File: src/rtl/fetch_decode_stage.sv
// Fetch stage with IF/ID pipeline register.
// Holds the PC, issues instruction-memory reads, registers each fetched word
// together with its PC, and presents the decoded fields to the control unit.
// A single-entry hold buffer catches a word that arrives while the
// downstream stage is stalled; a flush drops all in-flight work and redirects
// fetch to FlushPC.
module fetch_decode_stage #(
    parameter int              XLEN     = 32,
    parameter logic [XLEN-1:0] RESET_PC = {XLEN{1'b0}},
    parameter logic [XLEN-1:0] PC_STEP  = XLEN'(4)
) (
    input  logic            CLK,
    input  logic            RST,
    output logic            IMemReq,
    output logic [XLEN-1:0] IMemAddr,
    input  logic [31:0]     IMemRdata,
    input  logic            IMemAck,
    input  logic            Stall,
    input  logic            Flush,
    input  logic [XLEN-1:0] FlushPC,
    output logic            IDValid,
    output logic [XLEN-1:0] IDPC,
    output logic [6:0]      Opecode,
    output logic [2:0]      ALUOp,
    output logic [6:0]      funct,
    output logic [4:0]      rd,
    output logic [4:0]      rs1,
    output logic [4:0]      rs2,
    output logic [XLEN-1:0] ImmI,
    output logic [XLEN-1:0] ImmS,
    output logic [4:0]      Shamt
);

    // FETCH: a read is outstanding at PC. HOLD: a fetched word sits in the buffer.
    typedef enum logic [0:0] {
        ST_FETCH = 1'b0,
        ST_HOLD  = 1'b1
    } state_t;

    state_t          state_r, state_s;
    logic [XLEN-1:0] pc_r, pc_s;
    logic [XLEN-1:0] buf_pc_r, buf_pc_s;
    logic [31:0]     buf_word_r, buf_word_s;
    logic            id_valid_r, id_valid_s;
    logic [XLEN-1:0] id_pc_r, id_pc_s;
    logic [31:0]     id_word_r, id_word_s;

    // Next-state logic: flush beats stall, stall beats normal flow.
    always_comb begin
        state_s    = state_r;
        pc_s       = pc_r;
        buf_pc_s   = buf_pc_r;
        buf_word_s = buf_word_r;
        id_valid_s = id_valid_r;
        id_pc_s    = id_pc_r;
        id_word_s  = id_word_r;
        if (Flush) begin
            // A same-cycle ack is ignored; an unacked request is abandoned.
            state_s    = ST_FETCH;
            pc_s       = FlushPC;
            buf_pc_s   = {XLEN{1'b0}};
            buf_word_s = 32'h0000_0000;
            id_valid_s = 1'b0;
            id_pc_s    = {XLEN{1'b0}};
            id_word_s  = 32'h0000_0000;
        end else begin
            case (state_r)
                ST_FETCH: begin
                    if (IMemAck) begin
                        pc_s = pc_r + PC_STEP;
                        if (Stall) begin
                            buf_pc_s   = pc_r;
                            buf_word_s = IMemRdata;
                            state_s    = ST_HOLD;
                        end else begin
                            id_valid_s = 1'b1;
                            id_pc_s    = pc_r;
                            id_word_s  = IMemRdata;
                        end
                    end else if (!Stall) begin
                        // Bubble: all-zero fields decode as a no-op downstream.
                        id_valid_s = 1'b0;
                        id_pc_s    = {XLEN{1'b0}};
                        id_word_s  = 32'h0000_0000;
                    end else begin
                        id_valid_s = id_valid_r;
                    end
                end
                ST_HOLD: begin
                    if (!Stall) begin
                        id_valid_s = 1'b1;
                        id_pc_s    = buf_pc_r;
                        id_word_s  = buf_word_r;
                        buf_pc_s   = {XLEN{1'b0}};
                        buf_word_s = 32'h0000_0000;
                        state_s    = ST_FETCH;
                    end else begin
                        state_s = ST_HOLD;
                    end
                end
                default: begin
                    state_s = ST_FETCH;
                end
            endcase
        end
    end

    // State, PC, hold buffer and IF/ID register with synchronous reset.
    always_ff @(posedge CLK) begin
        if (RST) begin
            state_r    <= ST_FETCH;
            pc_r       <= RESET_PC;
            buf_pc_r   <= {XLEN{1'b0}};
            buf_word_r <= 32'h0000_0000;
            id_valid_r <= 1'b0;
            id_pc_r    <= {XLEN{1'b0}};
            id_word_r  <= 32'h0000_0000;
        end else begin
            state_r    <= state_s;
            pc_r       <= pc_s;
            buf_pc_r   <= buf_pc_s;
            buf_word_r <= buf_word_s;
            id_valid_r <= id_valid_s;
            id_pc_r    <= id_pc_s;
            id_word_r  <= id_word_s;
        end
    end

    // Request is suppressed combinationally while reset is asserted.
    assign IMemReq  = (state_r == ST_FETCH) && !RST;
    assign IMemAddr = pc_r;

    // Field outputs are pure wiring off the registered instruction word.
    assign IDValid = id_valid_r;
    assign IDPC    = id_pc_r;
    assign Opecode = id_word_r[31:25];
    assign ALUOp   = id_word_r[14:12];
    assign funct   = id_word_r[6:0];
    assign rd      = id_word_r[11:7];
    assign rs1     = id_word_r[19:15];
    assign rs2     = id_word_r[24:20];
    assign Shamt   = id_word_r[24:20];
    assign ImmI    = {{(XLEN-12){id_word_r[31]}}, id_word_r[31:20]};
    assign ImmS    = {{(XLEN-12){id_word_r[31]}}, id_word_r[31:25], id_word_r[11:7]};

endmodule

File: config.mk
export PLATFORM = ihp-sg13g2
export DESIGN_NAME = fetch_decode_stage
export DESIGN_NICKNAME = d
export VERILOG_FILES = /design/src/rtl/fetch_decode_stage.sv
export SDC_FILE = /design/constraint.sdc
export NUM_CORES = 1
export LEC_CHECK = 0
export BUFFER_PORTS_ARGS = -buffer_cell sg13g2_buf_2
export CORE_MARGIN = 17
export CORE_UTILIZATION = 58
export DETAILED_ROUTE_END_ITERATION = 8
export PLACE_DENSITY = 0.88
export SYNTH_ARGS = -nofsm -noshare
export SYNTH_HDL_FRONTEND = slang
export SYNTH_SLANG_ARGS = --single-unit
export TNS_END_PERCENT = 30
File: constraint.sdc
create_clock -name CLK -period 4.3 [get_ports CLK]
set_clock_uncertainty 0.2 [all_clocks]
set_input_delay 0.215 -clock CLK [delete_from_list [all_inputs] [get_ports CLK]]
set_output_delay 0.215 -clock CLK [all_outputs]
set_load 0.005 [all_outputs]
==> run metrics, run 1 <==
WL/cell=29.99 µm; clock-pin slew on the worst setup and hold paths=0.03 ns; Global Route Usage Sum=14.25%; Synth area leader=dfrbpq_1; Final TNS setup=0 ns; pin count of the biggest net entering global routing=17; Yosys cell types=31; Antenna Violating Nets Remaining=0; cell family with most CP delay=simple AND/OR/NAND/NOR gates; fin nets=1417; FILL cells=837; initial antenna violation count=0; Critical-path top delay cell=nor4_2; final slew viol count=0; vias per cell=6.226; GP Congestion=0.5344; Hold Buf Count CTS=74; failing checks=fanout limit; Tcrit/Tclk final=53.59%; max-fanout violation count=1; layout cell share with drive strength beyond 1=21.81%; Pre-antenna DRT Iters=5; worst endpoint required time=4.35 ns; WP data arrival=2.35 ns; crit path time final=2.304 ns; Post-Layout Cell Count=1348; Worst-Margin Slew=0.5021 ns; Worst Hold Launch=Stall; initial DRC count=846; Worst setup endpoint=IMemAddr[31]; IO Port Bufs=235; max-capacitance violation count=0; die area=37320 µm²; Ant. Diodes=0; post_cts resized=0; H-Tree Depth=5; DRC errors left=0; critical-path cell list=nand4_1 > nor4_2 > nand4_1 > xor2_1 > a21oi_1 > dlygate4sd3_1; n_taps=0; Ports=236; starting density of the core=59.69%; Die Ht=193.2 µm; RSZ-0062 raised after global routing=false; Multi-input gate area=5109 µm²; Crit path depth=6; Storage cell area=7936 µm²; Hold Crit Class=in -> reg; post-CTS setup buffer count=0; post-synthesis sequential area ratio=54.01%; pwr/cell area=200.8 nW/µm²; gr ovfl total=0; Synth Warn #=1; cells after synthesis=878; core area=24620 µm²; largest cells by area after synthesis=dfrbpq_1 (54%), nor2b_1 (7.3%), buf_1 (6.5%); routed vias=8393; CP startpoint=IMemAddr[10]; Inserted Clock Buffers=49; CTS tree=done; clock sink count=162; Final Hold Fails=0; Post-Syn Area=14700 µm²; VDD IR max=0.002199 V; chip width=193.2 µm; syn avg cell area=16.74 µm²; Post-DP HPWL=25680 µm; fmax=434.0 MHz; startpoint types=register; Inst Count DP=1223; number of synthesized register bits=162; slowest stage delay, CP=0.42 ns; Synth top area share=54.01%; WL final=40430 µm; Worst Path Buf+Inv=1; vias in the first global route=8153; LEAKAGE=459.0 nW; status=finished, violations left; Final Power=4.059 mW; cell mode on critical path=nand4_1; Clock Tree Buf Depth=3; Rows=41; cells on worst reg2reg path=6; Slew headroom=79.97%; reg2reg end=IMemAddr[31]; RR Startpoint=IMemAddr[10]; Finished Core Util=82.11%; Crit Path Class=reg -> reg; Area growth syn-to-layout=37.57%; Crit. End Element=register; worst skew pair latency=0.37 ns; crit path max fanout=8; global-route wire length before repair=60830 µm; final setup vio count=0; root buf cell=buf_8; Hold WS=0.05487 ns; internal reg-to-reg setup slack=2.00 ns
synth_stat cells (all sizes together):
| library cell | n |
|---|---|
| a21o | 2 |
| a21oi | 36 |
| a221oi | 64 |
| a22oi | 63 |
| and2 | 4 |
| and3 | 1 |
| buf | 152 |
| dfrbpq | 162 |
| inv | 75 |
| mux2 | 1 |
| nand2 | 21 |
| nand2b | 1 |
| nand3 | 8 |
| nand3b | 1 |
| nand4 | 12 |
| nor2 | 22 |
| nor2b | 119 |
| nor3 | 73 |
| nor4 | 8 |
| o21ai | 24 |
| or2 | 1 |
| or3 | 2 |
| or4 | 1 |
| tiehi | 1 |
| xnor2 | 16 |
| xor2 | 8 |
tightest hold or removal path, delay by kind of cell:
kind                   cells  cell delay (ns)
AO/OA/AOI/OAI              2             0.17
buffers and inverters      2             0.11
AND/OR/NAND/NOR            1             0.08
stage by stage:
step           setup WS, ns  area, µm²
6_report              1.996      20220
2_1_floorplan         2.770      15870
4_1_cts               2.075      20220
3_5_place_dp          2.300      17490
3_3_place_gp          2.401      17490
5_1_grt               1.858      20220
where the power goes:
part           switching, mW  total, mW  internal, mW
Combinational          0.158      0.301         0.143
Sequential            0.0356       2.14          2.10
Clock                  0.517       1.62          1.10
cells in the final DEF (no fill, tap or decap), types with 21 or more instances in the layout:
cell / netlist / layout
dfrbpq_1: 162 / 162
dlygate4sd3_1: 0 / 74
nor2_1: 22 / 22
nor2b_1: 119 / 119
a21oi_1: 35 / 35
buf_2: 13 / 235
nor3_1: 73 / 73
o21ai_1: 24 / 24
a221oi_1: 64 / 64
a22oi_1: 63 / 63
buf_8: 3 / 33
buf_1: 132 / 101
inv_1: 75 / 77
tiehi: 1 / 162
nand2_1: 21 / 21
routing by layer:
metal | track usage, % | share of wire (%) | wire length [µm] | up-vias
Metal4 | 1.332 | 8.6 | 3460 | 0
Metal1 | - | - | - | 3901
Metal3 | 19.77 | 40 | 16340 | 554
Metal2 | 38.03 | 51 | 20620 | 3938
Metal5 | 0 | 0 | 0 | -
logic make-up after synthesis:
group                  Yosys count  synth area share [%]
buffers and inverters          227                 11.19
XOR/XNOR                        24                 2.371
multiplexers                     1                0.1235
AO/OA/AOI/OAI                  189                 14.89
flip-flops                     162                 54.01
AND/OR/NAND/NOR                274                 17.37
other                            1               0.04939
registers in the layout, summed over array words and instances (netlist names):
signal	cells
IMemAddr	32
IDPC	32
state_r	1
buf_pc_r	32
id_word_r	32
buf_word_r	32
IDValid	1
area by class of cell:
type                    count  area share, %
flip-flops and latches    162          39.25
multi-input cells         488          25.27
repair buffers            410          20.15
clock buffers              49          7.440
tie cells                 162          5.815
inverters                  75          2.019
clock inverters             2        0.05385
worst min-delay path by stage:
stage	to	depth (start not counted)
5_1_grt	buf_pc_r[7]	5
3_3_place_gp	buf_pc_r[2]	2
3_5_place_dp	buf_pc_r[2]	2
2_1_floorplan	buf_pc_r[2]	2
4_1_cts	IDPC[8]	4
6_report	buf_pc_r[7]	5
No activity file was read; power rests on OpenSTA's default activity.
==> run 2, diff against run 1 <==
- CORE_UTILIZATION: 58 -> 54
- PLACE_DENSITY: 0.88 -> 0.83
- clock period: 4.3 -> 2.3 ns (I/O delays scaled with it)
==> run 2 against run 1 <==
- the flow still finishes with violations (fanout limit)
- sequential power is 86% higher
- register-to-register slack lost 1.7 ns
- clock-buffer cell count unchanged
- worst hold slack gained 0.035 ns
- combinational power is 83% higher
- non-clock buffer count is 3 higher
- die area increased by 6.1%
- utilization shrank 6.4 points
==> run metrics, run 2 (synthesis results as in run 1) <==
IO Port Bufs=235 (unchanged); vias in the first global route=7683 (-5.8%); FILL cells=1133 (+35%); WP data arrival=2.04 ns (-0.31 ns); pin count of the biggest net entering global routing=17 (unchanged); most common cell after layout, fill and taps aside=buf_2; Tcrit/Tclk final=86.52%; startpoint types=input port; layout cell share with drive strength beyond 1=21.91% (+0.10 points); fin nets=1420 (+0.21%); initial DRC count=507 (-40%); vias per cell=5.714 (-8.2%); final setup vio count=0 (unchanged); crit path time final=1.990 ns; post_cts resized=0 (unchanged); Post-Place Worst Slack=0.5055 ns (-1.795 ns); RR Startpoint=IMemAddr[4]; Worst Hold Launch=buf_pc_r[2]; cell family with most CP delay=simple AND/OR/NAND/NOR gates; initial antenna violation count=0 (unchanged); LEAKAGE=564.9 nW (+23%); Crit. End Element=register; clock sink count=162 (unchanged); Worst Path Buf+Inv=3 (+2); WL/cell=27.18 µm (-9.4%); Die Ht=199.0 µm (+3.0%); crit path max fanout=8 (unchanged); n_taps=0 (unchanged); gr ovfl total=0 (unchanged); Final Hold Fails=0 (unchanged); root buf cell=buf_8; Worst-Margin Slew=0.3642 ns (-0.1380 ns); clock-pin slew on the worst setup and hold paths=0.03 ns (about the same); die area=39590 µm² (+6.1%); RSZ-0062 raised after global routing=false; critical-path cell list=dlygate4sd3_1 > buf_2 > nand3b_1 > nor4_2 > nand4_1 > a21oi_1 > nor3_1 > dlygate4sd3_1; chip width=199.0 µm (+3.0%); worst skew pair latency=0.37 ns (about the same); Post-DP HPWL=25790 µm (+0.42%); post-CTS setup buffer count=0 (unchanged); status=finished, violations left; worst endpoint required time=2.35 ns (-2.00 ns); Rows=43 (+4.9%); starting density of the core=54.92% (-4.8 points); H-Tree Depth=5 (unchanged); Ant. Diodes=0 (unchanged); Final TNS setup=0 ns (unchanged); DRC errors left=0 (unchanged); Area growth syn-to-layout=37.86%; Seq pwr share=52.7% (about the same); GP Congestion=0.5592 (+4.6%); Sw Share=17.22% (-0.29 points); most frequent cells in the layout=buf_2 (237), dfrbpq_1 (162), tiehi (162), nor2b_1 (119), buf_1 (100); Antenna Violating Nets Remaining=0 (unchanged); Inserted Clock Buffers=49 (unchanged); Gate power share=7.3% (about the same); WL final=36720 µm (-9.2%); cell mode on critical path=dlygate4sd3_1; CTS tree=done; Ports=236 (unchanged); fmax=502.5 MHz; Psw=1.302 mW (+83%); global-route wire length before repair=55070 µm (-9.5%); Final Power=7.564 mW (+86%); failing checks=fanout limit; Pre-antenna DRT Iters=5 (unchanged); pwr/cell area=373.3 nW/µm² (+86%); Slew headroom=85.48% (+5.5 points); max-fanout violation count=1 (unchanged); Hold Crit Class=reg -> reg; Crit Path Class=in -> reg; clock share of power=40.0% (about the same); core area=26760 µm² (+8.7%); Clock Tree Buf Depth=3 (unchanged); VDD IR max=0.005930 V (+170%); Global Route Usage Sum=12.05% (-2.2 points); Pint=6.261 mW (+87%); slowest stage delay, CP=0.38 ns (-0.04 ns); max-capacitance violation count=0 (unchanged); routed vias=7720 (-8.0%); worst setup slack after layout=0.3101 ns (-1.686 ns); CP startpoint=IMemAck; final slew viol count=0 (unchanged); Critical-path top delay cell=nor4_2
-- run 2: cell count changes in the layout (fill, tap and decap cells not counted) --
| cell | change |
|---|---|
| buf_1 | -1 |
| dlygate4sd3_1 | +2 |
| buf_2 | +2 |
-- run 2: layout make-up --
type	count	area [µm²]	share of cell area, %
flip-flops and latches	162	7936	39.17
tie cells	162	1176	5.803
clock buffers	49	1504	7.424
inverters	75	408.2	2.015
multi-input cells	488	5109	25.22
repair buffers	413	4117	20.32
clock inverters	2	10.89	0.05373
-- run 2: final timing paths --
path,endpoint,slack [ns],cells past startpoint
min reg2reg,buf_pc_r[2],0.09,2
max reg2reg,IMemAddr[11],0.32,6
min,buf_pc_r[2],0.09,2
max,IMemAddr[11],0.31,8
-- run 2: worst reg2reg max path, stage delays in order (launching register included) --
cell and delay, ns:
dfrbpq_1 0.25, nand3_1 0.27, nor4_2 0.35, nand4_1 0.24, a21oi_1 0.11, nor3_1 0.06, dlygate4sd3_1 0.38
-- run 2: through the flow --
| step | util, % | instance area, µm² | hold slack (ns) | instances |
|---|---|---|---|---|
| CTS | 75.71 | 20260 | 0.08249 | 1351 |
| floorplan | - | 15870 | 0.02492 | 1039 |
| detailed placement | 65.41 | 17510 | 0.08083 | 1224 |
| global placement | 65.41 | 17510 | 0.07558 | 1224 |
| finish | 75.71 | 20260 | 0.09025 | 1351 |
| global route | 75.71 | 20260 | 0.08877 | 1351 |
-- run 2: what timing repair did --
item / 4_1_cts / 5_1_grt
endpoints found under the setup margin: 0 / 0
hold buffers: 76 / 0
endpoints found under the hold margin: 100 / 0
-- run 2: routing by layer --
metal,vias up,wire [µm],track usage (%)
Metal5,-,65,0
Metal4,14,1987,0.5135
Metal3,297,15490,17.87
Metal2,3514,19170,31.30
Metal1,3895,-,-
-- run 2: power groups by stage --
stage	combinational [mW]	sequential, mW	clock (mW)
floorplan	0.273	4.00	0
global placement	0.438	4.01	0
detailed placement	0.448	4.02	0
CTS	0.532	3.99	3.03
global route	0.601	3.99	3.16
finish	0.550	3.99	3.03
==> run 3, diff against run 2 <==
- RECOVER_POWER: not set -> 25
- SKIP_CTS_REPAIR_TIMING: not set -> 1
- SLEW_MARGIN: not set -> 20
==> run 3 against run 2 <==
- the flow still finishes with violations (fanout limit)
- cell area down 0.56%
- final cell count up 0.15%
- clock-buffer cell count unchanged
- clock power about the same
- sequential share of layout area up 0.22 points
- setup slack worse by 0.24 ns
- non-clock buffer count up 2
- critical path type unchanged
==> run metrics, run 3 (synthesis results as in run 1) <==
cell mode on critical path=dlygate4sd3_1; Gate power share=7.2% (about the same); Tcrit/Tclk final=96.99% (+10 points); Top Usage Layer GRT=Metal2; n_taps=0 (unchanged); Psw=1.292 mW (-0.77%); IO Port Bufs=235 (unchanged); Worst Hold Launch=buf_pc_r[2]; Clock Tree Buf Depth=3 (unchanged); WL final=36280 µm (-1.2%); worst skew pair latency=0.38 ns (about the same); final setup vio count=0 (unchanged); initial DRC count=539 (+6.3%); Rows=43 (unchanged); failing checks=fanout limit; critical-path cell list=dlygate4sd3_1 > buf_1 > nand3b_1 > buf_1 > or3_1 > a21oi_1 > a21oi_1 > dlygate4sd3_1 > nor2_1 > dlygate4sd3_1; fin nets=1422 (+0.14%); DRC errors left=0 (unchanged); startpoint types=input port; Worst-Margin Slew=0.3499 ns (-0.01427 ns); FILL cells=1176 (+3.8%); H-Tree Depth=5 (unchanged); RR Startpoint=IMemAddr[2]; GP Congestion=0.5592 (unchanged); starting density of the core=54.92% (unchanged); Slew headroom=86.05% (+0.57 points); Pint=6.253 mW (-0.13%); chip width=199.0 µm (unchanged); max-capacitance violation count=0 (unchanged); core area=26760 µm² (unchanged); LEAKAGE=560.4 nW (-0.79%); routed vias=7561 (-2.1%); clock share of power=40.0% (about the same); most common cell after layout, fill and taps aside=buf_1; most frequent cells in the layout=buf_1 (181), dfrbpq_1 (162), tiehi (162), buf_2 (156), nor2b_1 (119); gr ovfl total=0 (unchanged); Metal4 usage=0.2121% (-0.30 points); Global Route Usage Sum=10.75% (-1.3 points); Antenna Violating Nets Remaining=0 (unchanged); crit path max fanout=8 (unchanged); CTS tree=done; layout cell share with drive strength beyond 1=15.89% (-6.0 points); die area=39590 µm² (unchanged); fmax=448.3 MHz (-11%); pwr/cell area=374.5 nW/µm² (+0.33%); clock sink count=162 (unchanged); Pre-antenna DRT Iters=5 (unchanged); final slew viol count=0 (unchanged); Final Hold Fails=0 (unchanged); initial antenna violation count=0 (unchanged); GR Layer Usage Metal3=17.06% (-0.81 points); Design Area, Final=20150 µm² (-0.56%); status=finished, violations left; slowest stage delay, CP=0.41 ns (+0.03 ns); max-fanout violation count=1 (unchanged); Seq pwr share=52.8% (about the same); Inst Count DP=1224 (unchanged); CP startpoint=IMemAck; Post-Layout Cell Count=1353 (+0.15%); Post-DP HPWL=25790 µm (unchanged); Area growth syn-to-layout=37.09%; Inserted Clock Buffers=49 (unchanged); WP data arrival=2.30 ns (+0.26 ns); Metal2 GRT Util=26.75% (-4.6 points); WL/cell=26.82 µm (-1.3%); global-route wire length before repair=49340 µm (-10%); Sw Share=17.13% (-0.091 points); worst endpoint required time=2.36 ns (about the same); clock-pin slew on the worst setup and hold paths=0.03 ns (about the same); VDD IR max=0.005818 V (-1.9%); Critical-path top delay cell=dlygate4sd3_1; Die Ht=199.0 µm (unchanged); Crit. End Element=register; Ant. Diodes=0 (unchanged); vias in the first global route=7175 (-6.6%); Crit Path Class=in -> reg; placed cell areas=17510 µm² (unchanged); Ports=236 (unchanged); crit path time final=2.231 ns (+0.2409 ns); root buf cell=buf_8; vias per cell=5.588 (-2.2%); pin count of the biggest net entering global routing=17 (unchanged); Hold Crit Class=reg -> reg
[run 3: layout make-up]
cell class | count | area, µm² | area share (%)
Clock buffer | 49 | 1504 | 7.466
Inverter | 75 | 408.2 | 2.026
Clock inverter | 2 | 10.89 | 0.05403
Timing Repair Buffer | 415 | 4003 | 19.87
Multi-Input combinational cell | 488 | 5109 | 25.36
Sequential cell | 162 | 7936 | 39.39
Tie cell | 162 | 1176 | 5.836
[run 3: path summary, 6_finish.rpt]
| check | to | slack (ns) | cells after the start |
|---|---|---|---|
| worst min-delay path | buf_pc_r[2] | 0.09 | 2 |
| worst max-delay path | IMemAddr[4] | 0.07 | 10 |
| worst min register to register | buf_pc_r[2] | 0.09 | 2 |
| worst max register to register | IMemAddr[4] | 0.17 | 8 |
[run 3: routing by layer]
metal	routed length [µm]	share of wire, %
Metal2	19510	54
Metal5	8	0.022
Metal3	15430	43
Metal4	1338	3.7
[run 3: through the flow]
stage	worst slack (ns)	util, %	TNS, ns	hold slack (ns)	power (mW)
floorplan	0.7704	-	0	0.02492	4.270
global placement	0.6183	65.41	0	0.07558	4.451
detailed placement	0.5055	65.41	0	0.08083	4.464
CTS	0.5059	71.08	0	-0.3022	7.466
global route	-0.008844	75.29	-0.008844	0.05144	7.747
finish	0.06917	75.29	0	0.09024	7.546
[run 3: power groups by stage]
stage | Sequential [mW] | Combinational, mW | Clock [mW]
after floorplan | 4.00 | 0.273 | 0
after global placement | 4.01 | 0.438 | 0
after detailed placement | 4.02 | 0.448 | 0
after CTS | 3.99 | 0.450 | 3.03
after global routing | 3.99 | 0.592 | 3.16
final | 3.99 | 0.540 | 3.02
[run 3: critical path, delay by kind of cell]
family / cells / cell delay, ns
compound gates: 2 / 0.13
buf+inv: 5 / 1.54
simple gates: 3 / 0.51
